**src/rtl/q_pkt_source_if.sv**
```systemverilog
// Handshake bundle between the packet-length source and the queue server.
// The master modport is the source side; slave is the server/upstream side.
interface q_pkt_source_if #(
    parameter int W     = 8,
    parameter int DEPTH = 4
);
    localparam int CW = $clog2(DEPTH) + 1;

    logic [W-1:0]  len_in;
    logic          len_we;
    logic          full;
    logic [CW-1:0] count;
    logic          drop_err;
    logic          bool_ready;
    logic          bool_go;
    logic          ena_n;
    logic [W-1:0]  pkt_len;
    logic          pkt_done;

    modport master (
        input  len_in, len_we, bool_ready, bool_go,
        output full, count, drop_err, ena_n, pkt_len, pkt_done
    );

    modport slave (
        output len_in, len_we, bool_ready, bool_go,
        input  full, count, drop_err, ena_n, pkt_len, pkt_done
    );
endinterface

```
**src/rtl/q_pkt_source.sv**
```systemverilog
// Packet-length source: queues lengths, grants the server after a delay,
// and counts the active packet down while the server drains it.
module q_pkt_source #(
    parameter int W       = 8,
    parameter int DEPTH   = 4,
    parameter int ACK_DLY = 2
) (
    input  logic           clk,
    input  logic           rst_n,
    q_pkt_source_if.master bus
);
    localparam int CW = $clog2(DEPTH) + 1;
    localparam int PW = $clog2(DEPTH);

    typedef enum logic [2:0] {
        IDLE, WAIT_ACK, GRANT, SEND, DONE
    } state_t;

    state_t        state_q, state_d;
    logic [PW-1:0] rd_ptr_q, rd_ptr_d;
    logic [PW-1:0] wr_ptr_q, wr_ptr_d;
    logic [3:0]    dly_q, dly_d;
    logic [W-1:0]  mem_q [DEPTH];
    logic [W-1:0]  mem_d [DEPTH];
    logic [CW-1:0] count_q, count_d;
    logic          full_q, full_d;
    logic          drop_q, drop_d;
    logic          done_q, done_d;
    logic          ena_n_q, ena_n_d;
    logic [W-1:0]  pkt_len_q, pkt_len_d;
    logic          push, pop;
    logic [W-1:0]  head;

    always_comb begin
        state_d  = state_q;
        rd_ptr_d = rd_ptr_q;
        wr_ptr_d = wr_ptr_q;
        dly_d    = dly_q;
        mem_d    = mem_q;
        pop      = 1'b0;
        done_d   = 1'b0;
        push     = bus.len_we && !full_q && (bus.len_in != '0);
        drop_d   = bus.len_we && !push;

        unique case (state_q)
            IDLE: begin
                if (bus.bool_ready && count_q != '0) begin
                    state_d = WAIT_ACK;
                    dly_d   = 4'(ACK_DLY - 1);
                end
            end
            WAIT_ACK: begin
                if (!bus.bool_ready) begin
                    state_d = IDLE;
                end else if (dly_q == '0) begin
                    state_d = GRANT;
                end else begin
                    dly_d = dly_q - 4'd1;
                end
            end
            GRANT: begin
                if (bus.bool_go) state_d = SEND;
            end
            SEND: begin
                if (pkt_len_q == '0) begin
                    state_d = DONE;
                end else if (bus.bool_go && pkt_len_q == W'(1)) begin
                    state_d = DONE;
                end
            end
            DONE: begin
                if (!bus.bool_go) begin
                    pop     = 1'b1;
                    done_d  = 1'b1;
                    state_d = IDLE;
                end
            end
            default: state_d = IDLE;
        endcase

        if (push) begin
            mem_d[wr_ptr_q] = bus.len_in;
            wr_ptr_d        = wr_ptr_q + PW'(1);
        end
        if (pop) rd_ptr_d = rd_ptr_q + PW'(1);
        count_d = count_q + CW'(push) - CW'(pop);
        full_d  = (count_d == CW'(DEPTH));

        // an entry written this edge may become the head immediately
        head = (push && rd_ptr_d == wr_ptr_q) ? bus.len_in
                                              : mem_q[rd_ptr_d];

        unique case (state_d)
            SEND: begin
                pkt_len_d = pkt_len_q;
                if (state_q == SEND && bus.bool_go && pkt_len_q != '0)
                    pkt_len_d = pkt_len_q - W'(1);
            end
            DONE:    pkt_len_d = '0;
            default: pkt_len_d = (count_d != '0) ? head : '0;
        endcase

        ena_n_d = !(state_d == GRANT || state_d == SEND);
    end

    always_ff @(posedge clk or negedge rst_n) begin
        if (!rst_n) begin
            state_q   <= IDLE;
            rd_ptr_q  <= '0;
            wr_ptr_q  <= '0;
            dly_q     <= '0;
            for (int i = 0; i < DEPTH; i++) mem_q[i] <= '0;
            count_q   <= '0;
            full_q    <= 1'b0;
            drop_q    <= 1'b0;
            done_q    <= 1'b0;
            ena_n_q   <= 1'b1;
            pkt_len_q <= '0;
        end else begin
            state_q   <= state_d;
            rd_ptr_q  <= rd_ptr_d;
            wr_ptr_q  <= wr_ptr_d;
            dly_q     <= dly_d;
            mem_q     <= mem_d;
            count_q   <= count_d;
            full_q    <= full_d;
            drop_q    <= drop_d;
            done_q    <= done_d;
            ena_n_q   <= ena_n_d;
            pkt_len_q <= pkt_len_d;
        end
    end

    assign bus.full     = full_q;
    assign bus.count    = count_q;
    assign bus.drop_err = drop_q;
    assign bus.pkt_done = done_q;
    assign bus.ena_n    = ena_n_q;
    assign bus.pkt_len  = pkt_len_q;
endmodule
```
**src/flat_wrapper.sv**
```systemverilog
// flat-port wrapper written by rule: the top's interface ports become plain ports
module q_pkt_source_flat 
#(
    parameter int W       = 8,
    parameter int DEPTH   = 4,
    parameter int ACK_DLY = 2
)
  (clk, rst_n, bus_len_in, bus_len_we, bus_bool_ready, bus_bool_go, bus_full, bus_count, bus_drop_err, bus_ena_n, bus_pkt_len, bus_pkt_done);
  q_pkt_source_if #(.W(W), .DEPTH(DEPTH)) bus_i ();
  input  logic clk;
  input  logic rst_n;
  input wire logic [$bits(bus_i.len_in)-1:0] bus_len_in;
  input wire logic [$bits(bus_i.len_we)-1:0] bus_len_we;
  input wire logic [$bits(bus_i.bool_ready)-1:0] bus_bool_ready;
  input wire logic [$bits(bus_i.bool_go)-1:0] bus_bool_go;
  output wire logic [$bits(bus_i.full)-1:0] bus_full;
  output wire logic [$bits(bus_i.count)-1:0] bus_count;
  output wire logic [$bits(bus_i.drop_err)-1:0] bus_drop_err;
  output wire logic [$bits(bus_i.ena_n)-1:0] bus_ena_n;
  output wire logic [$bits(bus_i.pkt_len)-1:0] bus_pkt_len;
  output wire logic [$bits(bus_i.pkt_done)-1:0] bus_pkt_done;
  assign bus_i.len_in = bus_len_in;
  assign bus_i.len_we = bus_len_we;
  assign bus_i.bool_ready = bus_bool_ready;
  assign bus_i.bool_go = bus_bool_go;
  assign bus_full = bus_i.full;
  assign bus_count = bus_i.count;
  assign bus_drop_err = bus_i.drop_err;
  assign bus_ena_n = bus_i.ena_n;
  assign bus_pkt_len = bus_i.pkt_len;
  assign bus_pkt_done = bus_i.pkt_done;
  q_pkt_source #(.W(W), .DEPTH(DEPTH), .ACK_DLY(ACK_DLY)) u_core (.clk(clk), .rst_n(rst_n), .bus(bus_i));
endmodule
```
**config.mk**
```make
export PLATFORM = ihp-sg13g2
export DESIGN_NAME = q_pkt_source_flat
export DESIGN_NICKNAME = d
export VERILOG_FILES = /design/src/rtl/q_pkt_source_if.sv /design/src/rtl/q_pkt_source.sv /design/src/flat_wrapper.sv
export SDC_FILE = /design/constraint.sdc
export NUM_CORES = 1
export LEC_CHECK = 0
export BUFFER_PORTS_ARGS = -buffer_cell sg13g2_buf_2
export CAP_MARGIN = 20
export CORE_ASPECT_RATIO = 1.1
export CORE_MARGIN = 18
export CORE_UTILIZATION = 25
export CTS_BUF_LIST = sg13g2_buf_4 sg13g2_buf_8
export CTS_CLUSTER_DIAMETER = 100
export DETAILED_ROUTE_END_ITERATION = 16
export GPL_TIMING_DRIVEN = 0
export SLEW_MARGIN = 20
export SYNTH_ARGS = -nofsm -noshare
export SYNTH_HDL_FRONTEND = slang
export SYNTH_SLANG_ARGS = --single-unit
```
**constraint.sdc**
```tcl
create_clock -name clk -period 3.6 [get_ports clk]
set_clock_uncertainty 0.05 [all_clocks]
set_input_delay 0.36 -clock clk [delete_from_list [all_inputs] [get_ports clk]]
set_output_delay 0.36 -clock clk [all_outputs]
set_load 0.02 [all_outputs]
```
# After elaboration in Yosys (flattened, before gate mapping)
# Index checks and enable logic that the tools add are counted.
# op_classes
bitwise_logic,2
muxes,25
add_sub_neg,6
n_lt_le_gt_ge,3
eq_ne,14
n_reduce_logical,22
# op_table
operator,count
two-way mux 8 bit,6
bitwise mux 32 bit,1
two-way mux 3 bit,7
binary-select mux 8 bit (select 2 bit),1
demux 8 bit (select 2 bit),1
case mux 8 bit (2 select lines),1
nonzero test 8 bit,2
case mux 3 bit (5 select lines),1
== test 3 x 2 -> 1 bit (second input constant),4
two-way mux 4 bit,3
== test 3 bit (second input constant),3
logical AND 1 bit,9
== test 8 x 1 -> 1 bit (second input constant),1
zero test 8 bit,1
case mux 4 bit (2 select lines),1
subtractor 8 x 1 -> 8 bit (second input constant),1
greater-or-equal comparator 3 bit (second input constant),2
inverter 2 -> 3 bit,2
nonzero test 3 bit,2
adder 2 x 1 -> 2 bit (second input constant),2
zero test 4 bit,1
!= test 2 x 1 -> 1 bit (second input constant),2
!= test 2 bit (second input constant),2
AND reduction 4 bit,1
12 further kinds,15
# word_totals
elab_cells,86
reg_bits,58
in_bits,13
out_inout_bits,15

# Longest topological paths before layout
# Gate-level depths: netlist of run 1.
# depth
depth_word,10
ltp_mapped,9
mapped_depth_nobuf,7

# Worst setup path after synthesis of run 1
# OpenSTA, ideal clock, no wires.
# synth_path
path_type,input-to-reg
from,input bus_bool_go
to,register u_core.pkt_len_q[1] (netlist: u_core.bus.pkt_len[1])
path_slack_ns,2.186
path_buffers,1
arrival_time_ns,1.226
setup_ns,0.138
path_stages,7
required_time_ns,3.412
cell_sequence,nor2_1 -> a21oi_1 -> or4_1 -> a21o_1 -> buf_4 -> mux2_1 -> a221oi_1
# synth_via
elab_chain_len,10
elab_cells_between_ends,25
cone_classes,1 x add/sub; 4 x eq/ne; 14 x mux; 1 x bitwise; 5 x reduce/logical
# synth_rtl
element,line_no,rtl
start: declaration,flat_wrapper.sv:15,input wire logic [$bits(bus_i.bool_go)-1:0] bus_bool_go;
two-way mux 1 bit,q_pkt_source.sv:72,if (!bus.bool_go) begin
two-way mux 1 bit,q_pkt_source.sv:45,unique case (state_q)
two-way mux 2 bit,q_pkt_source.sv:85,if (pop) rd_ptr_d = rd_ptr_q + PW'(1);
inverter 2 -> 3 bit (implied by the code),q_pkt_source.sv:91,: mem_q[rd_ptr_d];
binary-select mux 8 bit (select 2 bit),q_pkt_source.sv:91,
two-way mux 8 bit (implied by the code) (2 in series),q_pkt_source.sv:91,
two-way mux 8 bit,q_pkt_source.sv:90,head = (push && rd_ptr_d == wr_ptr_q) ? bus.len_in
two-way mux 8 bit,q_pkt_source.sv:100,default: pkt_len_d = (count_d != '0) ? head : '0;
case mux 8 bit (2 select lines),q_pkt_source.sv:93,unique case (state_d)
end signal: assignment,q_pkt_source.sv:130,pkt_len_q <= pkt_len_d;
end: declaration,q_pkt_source.sv:30,"logic [W-1:0] pkt_len_q, pkt_len_d;"
# Several ways; a longest one is shown, not always the timed one. The select of a mux whose other input is x is not followed.
# A chain may end at the register's enable or synchronous reset.

# Final worst setup path of run 1
# layout_path
from,register u_core.state_q[1]
to,register u_core.pkt_len_q[5] (netlist: u_core.bus.pkt_len[5])
# layout_via
elab_chain_len,10
elab_cells_between_ends,31
cone_classes,1 x add/sub; 8 x eq/ne; 16 x mux; 1 x bitwise; 5 x reduce/logical
# layout_rtl
element,line_no,rtl
start: declaration,q_pkt_source.sv:19,"state_t state_q, state_d;"
start signal: assignment,q_pkt_source.sv:120,state_q <= state_d;
== test 3 bit,q_pkt_source.sv:45,
two-way mux 1 bit,q_pkt_source.sv:45,
two-way mux 2 bit,q_pkt_source.sv:85,
inverter 2 -> 3 bit (implied by the code),q_pkt_source.sv:91,
binary-select mux 8 bit (select 2 bit),q_pkt_source.sv:91,
two-way mux 8 bit (implied by the code) (2 in series),q_pkt_source.sv:91,
two-way mux 8 bit,q_pkt_source.sv:90,
two-way mux 8 bit,q_pkt_source.sv:100,
case mux 8 bit (2 select lines),q_pkt_source.sv:93,
# Several ways; a longest one is shown, not always the timed one. The select of a mux whose other input is x is not followed.

==> metrics.md, run 1 <==
| Metric | Value |
|---|---|
| Share of layout cells above drive strength 1 | `between 10% and 20%` |
| Commonest non-fill, non-tap cell in the layout | `dfrbpq_1` |
| Synth cell types | `38` |
| Power, Total | `a little under 3000 µW` |
| Maxcap violations | `0` |
| Setup Slack @ Placement | `~1.6 ns` |
| R2R depth | `10` |
| Max Freq | `about 530 MHz` |
| Commonest non-fill, non-tap cells in the layout | `58 x dfrbpq_1, 55 x o21ai_1, 46 x buf_1` |
| Post-placement cell area | `0.00676 mm²` |
| Logic gate share of total power | `between 30 and 40%` |
| Avg Cell Area, Syn | `around 16 µm²` |
| Setup CP Type | `flop to flop` |
| Crit path capture type | `flop` |
| Vias in the first global route | `about 3300` |
| Worst min path class | `flop to flop` |
| Boundary pin count | `28` |
| Slowest stage cell on the critical path | `nor4_2` |
| CTS tree | `built` |
| Bufs and invs on worst path | `4` |
| Hold depth | `1` |
| Remaining DRCs | `0` |
| Worst-skew pair later-pin latency | `around 0.23 ns` |
| Die X | `approximately 190 µm` |
| Worst rel slew slack | `81.8%` |
| Cell mode on critical path | `buf_1` |
| Fin Setup TNS | `0 ns` |
| Die outline area | `0.0379 mm²` |
| Clock-pin slew on the worst setup and hold paths | `about 0.030 ns` |
| Switching Share | `between 30 and 40%` |
| FF+latch count, synth | `between 50 and 60` |
| Run status | `finished, violations left` |
| Multiplexer area fraction after synthesis | `under 10%` |
| Simple-gate share of the synthesized area | `22.2%` |
| Antenna Violating Nets Remaining | `0` |
| Top FF cell, synth | `dfrbpq_1` |
| Hold Violations, Final | `0` |
| Startpoint Class | `flop` |
| Tapcells | `0` |
| Family with the most delay on the worst path | `simple AND/OR/NAND/NOR gates` |
| Cts repair resizes | `0` |
| Final Worst Setup Slack | `about 1.7 ns` |
| Actual slew at the worst max-slew pin | `0.456 ns` |
| Initial core utilization | `between 20% and 30%` |
| Placed Cells | `about 460` |
| Syn Inst Count | `399` |
| Drt first pass iters | `5` |
| Int Power | `2040 µW` |
| Reg-to-reg endpoint | `u_core.bus.pkt_len[5]` |
| Post-synthesis xor/xnor area fraction | `roughly 2.1%` |
| Worst reg2reg setup slack | `~1.7 ns` |
| First-pass GRT wire length | `approximately 22 mm` |
| Largest net degree at the start of global routing | `17` |
| # H-tree levels | `4` |
| Via Count | `between 3000 and 4000` |
| Vias per cell | `~7` |
| Final min period | `about 1.9 ns` |
| Clock sink count | `slightly below 60` |
| Unrepaired setup endpoints after global routing | `false` |
| Area growth syn-to-layout | `14.4%` |
| N_diodes | `0` |
| Seq/Total Area, Yosys | `around 45%` |
| WP data required | `about 3.6 ns` |
| Final instance area | `around 0.0072 mm²` |
| I/O Buffers | `27` |
| Syn Nets | `between 400 and 500` |
| Crit path DAT | `approximately 1.9 ns` |
| Antenna violations before repair | `0` |
| Root Buffer | `buf_8` |
| Routability cong. | `around 0.50` |
| CP cell instances | `buf_8, buf_1, nor2b_2, buf_4, buf_1, a21oi_2, mux2_1, nor4_2, nor2b_1, a221oi_1` |
| Total wire length | `about 14 mm` |
| HPWL Detailed | `approximately 11 mm` |
| Site Rows | `between 40 and 50` |
| VDD IR-drop max | `8.98 mV` |
| Max clock buf depth | `2` |
| Postcts setup bufs | `0` |
| Fill cells | `~1700` |
| Core region area | `0.0245 mm²` |
| Worst reg2reg path startpoint | `u_core.state_q[1]` |
| Wire length per cell | `~30 µm` |
| Worst min-delay path startpoint | `u_core.dly_q[3]` |
| Fin cells | `between 400 and 500` |
| Mapped Area | `0.00629 mm²` |
| CTS Buf Count | `17` |
| Seq pwr share | `between 40% and 50%` |
| Final-report max-slew violation count | `0` |
| Fin crit share | `roughly 53%` |
| Power Dens Cells | `between 400 and 500 mW/mm²` |
| Post-synthesis compound-gate area fraction | `a little under a fifth` |
| Initial DRC Count | `roughly 270` |
| Hold-fix buffers, CTS | `0` |
| Clock power frac | `about a fifth` |
| Worst hold endpoint | `u_core.dly_q[3]` |
| Die Height | `just over 200 µm` |
| Final setup violation count | `0` |
| Sw power | `between 800 and 900 µW` |
| Leak Pwr | `about 1.1 µW` |
| Gr ovfl total | `0` |
| Final nets | `roughly 490` |
| Failing checks | `max-fanout violations` |
| Synth warnings | `1` |
| Worst path max stage delay | `approximately 0.36 ns` |
| Total Routing Usage GR | `between 5 and 6%` |
| CP Max Fanout | `8` |
| Max-fanout violation count | `1` |
| Largest family of logic cells by synthesized area | `simple AND/OR/NAND/NOR gates` |
## layout make-up
type                    instances  area [µm²]  share of cell area, %
flip-flops and latches         58        2840                   39.5
clock buffers                  17         401                   5.58
inverters                      34         185                   2.57
plain buffers                  26         270                   3.76
clock inverters                 6        32.7                  0.454
repair buffers                 58         470                   6.54
multi-input cells             281        2990                   41.6
## logic make-up after synthesis
family / after synthesis
xor gates and xnor gates: 9
and+or+nand+nor: 145
DFF: 58
muxes: 15
AOI/OAI and AO/OA: 112
buffers and inverters: 60
## layer usage
layer,GRT usage [%],wire length [µm],up-vias
Metal4,0.284,1250,0
Metal5,0,0,-
Metal2,13.7,7370,1559
Metal3,7.22,5600,171
Metal1,-,-,1617
## how the worst max path moves through the flow
stage	from	slack [ns]	end	cells after the start
finish	u_core.state_q[1]	1.71	u_core.bus.pkt_len[5]	10
CTS	u_core.state_q[1]	1.72	u_core.bus.pkt_len[5]	10
global placement	bus_len_in[0]	1.78	u_core.bus.pkt_len[2]	8
global route	u_core.state_q[1]	1.53	u_core.bus.pkt_len[5]	10
floorplan	bus_bool_go	2.19	u_core.bus.pkt_len[1]	7
detailed placement	bus_len_in[1]	1.59	u_core.bus.pkt_len[2]	9
## sequential cells by signal, summed over array words and instances (netlist names)
name	flops
u_core.mem_q	32
u_core.bus.pkt_len	8
u_core.dly_q	4
u_core.bus.count	3
u_core.state_q	3
u_core.rd_ptr_q	2
u_core.wr_ptr_q	2
u_core.bus.drop_err	1
u_core.bus.ena_n	1
u_core.bus.full	1
u_core.bus.pkt_done	1
## worst register-to-register path, stage by stage, from the launching register on
cell      delay [ns]
dfrbpq_1        0.19
buf_8           0.08
buf_1           0.13
nor2b_2         0.14
buf_4           0.15
buf_1           0.20
a21oi_2         0.10
mux2_1          0.13
nor4_2          0.36
nor2b_1         0.11
a221oi_1        0.11
## synth_stat cells, types with 9 or more instances
cell       n  area, µm²
nor2_1     9       65.3
nand2_1   37        269
buf_1     15        109
a21oi_1   23        209
nand2b_1   9       81.6
a221oi_1  22        319
mux2_1    11        200
o21ai_1   55        499
nor4_1    12        131
nand3_1   13        118
or2_1     11       99.8
inv_1     34        185
dfrbpq_1  58       2840
nor2b_1   15        136
## power groups by stage
stage          clock network, µW  registers (µW)  logic, µW
3_3_place_gp                   0            1390        915
5_1_grt                      584            1410       1100
3_5_place_dp                   0            1400        978
6_report                     549            1390        991
4_1_cts                      556            1390        986
2_1_floorplan                  0            1390        674
## metrics by stage
step	utilization, %	hold slack, ns
global route	29.3	0.231
floorplan	-	0.204
CTS	29.3	0.227
detailed placement	27.6	0.219
global placement	26.7	0.214
finish	29.3	0.225
No activity file was read; power rests on OpenSTA's default activity.
==> run 2, diff against run 1 <==
Clock period 3.6 ns to 1.6 ns, I/O delays scaled along.
==> run 2 against run 1 <==
  * Critical endpoint is now u_core.bus.pkt_len[4]
  * Non-clock buffer count is 13 higher
  * Combinational power is 140% higher
  * Via count is 3.7% higher
  * The run still ends with max-fanout violations unresolved
  * Global-route usage hardly changed
  * Register-to-register slack worse by 1.6 ns
  * Worst setup slack worse by 1.6 ns
  * Critical path depth is 1 higher
  * First-iteration DRC count is 15% higher
  * Largest cell class unchanged
  * Wire length is 1.4% higher
  * Maximum frequency is 26% higher
  * Sequential share of layout area is 1.4 points lower
  * Power is 130% higher
==> metrics.md, run 2 (synthesized netlist as in run 1, its figures left out) <==
| Metric | Value |
|---|---|
| Run status | `finished, violations left` |
| Failing checks | `max-fanout violations` |
| Initial DRC Count | `roughly 300` |
| Tapcells | `0` |
| Startpoint Class | `flop` |
| Worst min path class | `input port to flop` |
| Commonest non-fill, non-tap cells in the layout | `56 x dfrbpq_1, 55 x o21ai_1, 40 x buf_1` |
| # H-tree levels | `4` |
| Fin Setup TNS | `0 ns` |
| Sw power | `2040 µW` |
| Final min period | `around 1.5 ns` |
| CP cell instances | `buf_8, buf_8, nand2b_2, buf_8, nor3_2, or4_1, a21o_1, buf_8, buf_2, mux2_1, a21o_1` |
| Final-report max-slew violation count | `0` |
| CTS Buf Count | `17` |
| Core region area | `approximately 0.024 mm²` |
| Area growth syn-to-layout | `18.9%` |
| Root Buffer | `buf_8` |
| Routability cong. | `around 0.50` |
| HPWL Detailed | `~11 mm` |
| CP Max Fanout | `8` |
| Die X | `approximately 190 µm` |
| Die Height | `between 200 and 250 µm` |
| Die outline area | `approximately 0.038 mm²` |
| Power Dens Cells | `around 900 mW/mm²` |
| Family with the most delay on the worst path | `buffers and inverters` |
| Metal4 wire length | `~1.4 mm` |
| Hold depth | `2` |
| DR WL Metal3 | `~5.6 mm` |
| Max clock buf depth | `2` |
| Share of layout cells above drive strength 1 | `20.7%` |
| Max-fanout violation count | `1` |
| Int Power | `about 4700 µW` |
| Max Freq | `roughly 660 MHz` |
| Vias per cell | `7.04` |
| Via Count | `between 3000 and 4000` |
| Gr ovfl total | `0` |
| Final setup violation count | `0` |
| Worst reg2reg setup slack | `0.09 ns` |
| Worst-skew pair later-pin latency | `0.23 ns` |
| Total Routing Usage GR | `between 5 and 6%` |
| Max reg flops | `32` |
| Vias in the first global route | `~3300` |
| Reg-to-reg endpoint | `u_core.bus.pkt_len[4]` |
| Hold-fix buffers, CTS | `0` |
| Crit path DAT | `roughly 1.6 ns` |
| Commonest non-fill, non-tap cell in the layout | `dfrbpq_1` |
| I/O Buffers | `27` |
| Worst min-delay path startpoint | `bus_len_we` |
| Placed Cells | `457` |
| CTS tree | `built` |
| Largest net degree at the start of global routing | `17` |
| Max Used Layer | `Metal5` |
| Wire length per cell | `29.3 µm` |
| Seq pwr share | `between 40% and 50%` |
| Antenna Violating Nets Remaining | `0` |
| Slowest stage cell on the critical path | `dfrbpq_2` |
| N_diodes | `0` |
| Logic gate share of total power | `between 30% and 40%` |
| Switching Share | `between 30% and 40%` |
| Initial core utilization | `about a quarter` |
| Cell mode on critical path | `buf_8` |
| WP data required | `around 1.7 ns` |
| Unrepaired setup endpoints after global routing | `true` |
| Maxcap violations | `0` |
| Clock power frac | `18.3%` |
| Setup CP Type | `flop to flop` |
| Total wire length | `14.4 mm` |
| Biggest register | `u_core.mem_q` |
| VDD IR-drop max | `11.9 mV` |
| Site Rows | `43` |
| Crit path capture type | `flop` |
| Fin cells | `493` |
| R2R depth | `11` |
| First-pass GRT wire length | `about 22 mm` |
| Remaining DRCs | `0` |
| Power, Total | `6740 µW` |
| Worst path max stage delay | `0.19 ns` |
| Boundary pin count | `28` |
| Worst reg2reg path startpoint | `u_core.state_q[1]` |
| Leak Pwr | `1.10 µW` |
| CP Depth | `11` |
| Worst rel slew slack | `86.1%` |
| Hold Violations, Final | `0` |
| Routed Metal2 length | `roughly 7.4 mm` |
| Bufs and invs on worst path | `5` |
| Final nets | `about 500` |
| Worst hold endpoint | `u_core.bus.drop_err` |
| Antenna violations before repair | `0` |
| Clock sink count | `58` |
| Clock-pin slew on the worst setup and hold paths | `roughly 0.03 ns` |
| Drt first pass iters | `5` |
| Fill cells | `1637` |
| Fin crit share | `94.1%` |
| Actual slew at the worst max-slew pin | `approximately 0.35 ns` |
==> run 2: cell types whose count changed in the layout (fill, tap and decap cells not counted), moves of 2 or more <==
cell      before  now
buf_1         46   40
dfrbpq_2       0    2
a21oi_1       23   20
a21oi_2        3    6
buf_2         30   39
dfrbpq_1      58   56
buf_8         19   26
buf_4          6    9
==> run 2: layer usage <==
| metal | up-vias | GRT usage (%) |
|---|---|---|
| Metal3 | 208 | 7.25 |
| Metal1 | 1643 | - |
| Metal2 | 1613 | 13.6 |
| Metal5 | - | 0 |
| Metal4 | 8 | 0.444 |
==> run 2: how the worst max path moves through the flow <==
stage,startpoint,to,slack [ns]
after floorplan,u_core.state_q[2],u_core.bus.pkt_len[1],0.31
after global placement,bus_len_in[0],u_core.bus.pkt_len[2],-0.02
after detailed placement,u_core.state_q[1],u_core.bus.pkt_len[2],-0.25
after CTS,u_core.state_q[1],u_core.bus.pkt_len[5],0.01
after global routing,u_core.state_q[1],u_core.bus.pkt_len[6],-0.0003
final,u_core.state_q[1],u_core.bus.pkt_len[4],0.09
==> run 2: timing repair <==
| action | in CTS | in global routing |
|---|---|---|
| setup buffers | 4 | 10 |
| pin swaps | 3 | 8 |
| resized for setup | 13 | 25 |
| endpoints found under the setup margin | 11 | 16 |
==> run 2: through the flow <==
step                      area (µm²)  setup slack [ns]  hold WS (ns)  util (%)
after CTS                       7300            0.0128        0.0354      29.8
after global routing            7470         -0.000275        0.0304      30.5
final                           7470            0.0941        0.0450      30.5
after global placement          6530           -0.0159         0.214      26.7
after floorplan                 6290             0.313         0.199         -
after detailed placement        6760            -0.252         0.219      27.6
==> run 2: final cells by class <==
type                            instances  area [µm²]  area share (%)
Buffer                                 25         296            3.96
Clock buffer                           17         401            5.37
Clock inverter                          6        32.7           0.437
Inverter                               34         187            2.50
Multi-Input combinational cell        281        3020            40.4
Sequential cell                        58        2840            38.1
Timing Repair Buffer                   72         691            9.25
==> run 2: power groups by stage <==
stage | Combinational [µW] | Clock [µW] | Sequential (µW)
3_3_place_gp | 2060 | 0 | 3130
5_1_grt | 2620 | 1310 | 3180
4_1_cts | 2280 | 1250 | 3120
6_report | 2370 | 1230 | 3130
2_1_floorplan | 1520 | 0 | 3130
3_5_place_dp | 2200 | 0 | 3140
==> run 3, diff against run 2 <==
Settings changed: ABC_AREA set to 1.
==> run 3 against run 2 <==
  * The run ends with max-fanout violations, negative setup slack unresolved
  * Worst hold slack better by 0.010 ns
  * Clock power hardly changed
  * Power is 0.57% lower
  * Highest routed layer is now Metal4
==> metrics.md, run 3 <==
| Metric | Value |
|---|---|
| Synth cell types | `21` |
| Power, Total | `between 6000 and 7000 µW` |
| Run status | `finished, violations left` |
| Clock-pin slew on the worst setup and hold paths | `roughly 0.030 ns` |
| Failing checks | `max-fanout violations, negative setup slack` |
| Fill cells | `roughly 1500` |
| Hold Slack | `roughly 0.055 ns` |
| Syn Nets | `~400` |
| Root Buffer | `buf_8` |
| Boundary pin count | `28` |
| Top-area cell type share of the netlist area | `about 50%` |
| Final setup violation count | `1` |
| Max reg flops | `32` |
| Antenna Violating Nets Remaining | `0` |
| Unrepaired setup endpoints after global routing | `true` |
| Core region area | `approximately 0.022 mm²` |
| Final Worst Setup Slack | `-0.0117 ns` |
| CTS tree | `built` |
| Area growth syn-to-layout | `25.3%` |
| # H-tree levels | `4` |
| I/O Buffers | `27` |
| Post-placement cell area | `between 0.006 and 0.007 mm²` |
| Fin crit share | `101%` |
| Maxcap violations | `0` |
| Final instance area | `just over 0.007 mm²` |
| Synth area leader | `dfrbpq_1` |
| Vias in the first global route | `just under 3000` |
| Total wire length | `~12 mm` |
| Seq/Total Area, Yosys | `roughly 50%` |
| Clock sink count | `between 50 and 60` |
| CTS Buf Count | `17` |
| N_diodes | `0` |
| Hold Violations, Final | `0` |
| Largest net degree at the start of global routing | `17` |
| Worst rel slew slack | `90.2%` |
| WP data required | `between 1.5 and 2 ns` |
| Leading cell types by total area after synthesis | `dfrbpq_1 50%, nand2_1 11%, o21ai_1 7.9%` |
| Startpoint Class | `flop` |
| Drt first pass iters | `4` |
| Routability cong. | `about 0.47` |
| Gr ovfl total | `0` |
| FF+latch count, synth | `58` |
| Share of layout cells above drive strength 1 | `a little under a fifth` |
| Final-report max-slew violation count | `0` |
| Via Count | `3026` |
| Mapped Area | `0.00563 mm²` |
| Synth warnings | `1` |
| Antenna violations before repair | `0` |
| Multi-input gate area | `between 0.002 and 0.003 mm²` |
| Total Routing Usage GR | `~4.8%` |
| Tapcells | `0` |
| Crit path capture type | `flop` |
| VDD IR-drop max | `26.4 mV` |
| Power Dens Cells | `between 900 and 1000 mW/mm²` |
| Worst reg2reg setup slack | `-0.01 ns` |
| Die Height | `193 µm` |
| Initial DRC Count | `between 150 and 200` |
| Remaining DRCs | `0` |
| Actual slew at the worst max-slew pin | `approximately 0.25 ns` |
| Final min period | `between 1.5 and 2 ns` |
| Top FF cell, synth | `dfrbpq_1` |
| HPWL Detailed | `around 8.6 mm` |
| Site Rows | `41` |
| Biggest register | `u_core.mem_q` |
| Leak Pwr | `slightly below 1 µW` |
| Initial core utilization | `approximately 25%` |
| Max-fanout violation count | `1` |
| Commonest non-fill, non-tap cells in the layout | `80 x nand2_1, 66 x buf_1, 53 x dfrbpq_1` |
| Register area | `between 0.002 and 0.003 mm²` |
| Most numerous cell in the Yosys netlist | `nand2_1` |
| First-pass GRT wire length | `about 18 mm` |
| CP Max Fanout | `8` |
| Setup CP Type | `flop to flop` |
| Commonest non-fill, non-tap cell in the layout | `nand2_1` |
| Die outline area | `about 0.035 mm²` |
| Max Freq | `620 MHz` |
| Wire length per cell | `roughly 24 µm` |
| Worst min path class | `input port to flop` |
| Die X | `179 µm` |
| Syn Inst Count | `384` |
| Top cells by count, synth | `87 x nand2_1, 58 x dfrbpq_1, 49 x o21ai_1` |
| Crit path DAT | `around 1.7 ns` |
| Worst-skew pair later-pin latency | `between 0.2 and 0.25 ns` |
| Vias per cell | `6.00` |
| Max clock buf depth | `2` |
| Avg Cell Area, Syn | `14.7 µm²` |
| Final nets | `a little over 500` |
run 3: cell types whose count changed in the layout (fill, tap and decap cells not counted), moves of 13 or more:
cell	previous run	this run
nand2_1	37	80
nand3_1	13	45
buf_1	40	66
a221oi_1	22	0
nor2b_1	14	1
run 3: layout make-up:
class	count	area share, %
clock inverter	6	0.463
inverter	34	2.75
sequential	58	40.4
buffer	12	1.67
timing repair buffer	98	13.0
multi-input combinational	279	36.0
clock buffer	17	5.69
run 3: critical path, stage by stage, from the launching register on:
cell	delay [ns]
dfrbpq_2	0.21
nor2_2	0.07
nand3_1	0.12
nand2b_1	0.12
buf_8	0.10
nand2_2	0.08
buf_8	0.10
buf_8	0.08
nand2b_1	0.04
nand3_1	0.12
nand2_1	0.06
nand2_1	0.05
nand2_1	0.05
nand3_1	0.12
a21oi_1	0.11
run 3: kinds of logic after synthesis:
| group | after synthesis | synth area share (%) |
|---|---|---|
| DFF | 58 | 50.5 |
| xor gates and xnor gates | 13 | 3.35 |
| AOI/OAI and AO/OA | 58 | 9.35 |
| buffers and inverters | 47 | 5.35 |
| and+or+nand+nor | 208 | 31.5 |
run 3: power breakdown:
group	internal, µW	switching [µW]
clock	781	430
combinational	1080	1310
sequential	2840	252
run 3: per-layer routing:
layer	global-route usage, %	up-vias	routed length, µm
Metal4	0.196	0	530
Metal2	11.7	1399	6310
Metal1	-	1542	-
Metal3	7.61	85	5290
Metal5	0	-	0
run 3: timing repair:
item	4_1_cts	5_1_grt
pin swaps	13	29
gates cloned	0	0
hold buffers	0	0
setup buffers	16	33
endpoints found under the setup margin	8	13
resized for setup	29	22
run 3: metrics by stage:
| stage | TNS, ns | setup WS (ns) | utilization (%) | instances |
|---|---|---|---|---|
| global route | -0.504 | -0.0974 | 31.9 | 504 |
| global placement | -1.65 | -0.226 | 26.6 | 411 |
| detailed placement | -4.05 | -0.426 | 27.4 | 435 |
| CTS | 0 | 0.00765 | 30.4 | 473 |
| floorplan | 0 | 0.134 | - | 384 |
| finish | -0.0117 | -0.0117 | 31.9 | 504 |
run 3: worst paths after layout:
kind,from,end,cells past startpoint
max,u_core.state_q[1],u_core.bus.pkt_len[3],14
min,bus_len_we,u_core.bus.drop_err,3
min in group asynchronous,rst_n,u_core.state_q[0],2
min reg2reg,u_core.dly_q[3],u_core.dly_q[3],2
max reg2reg,u_core.state_q[1],u_core.bus.pkt_len[3],14
max in group asynchronous,rst_n,u_core.bus.full,4
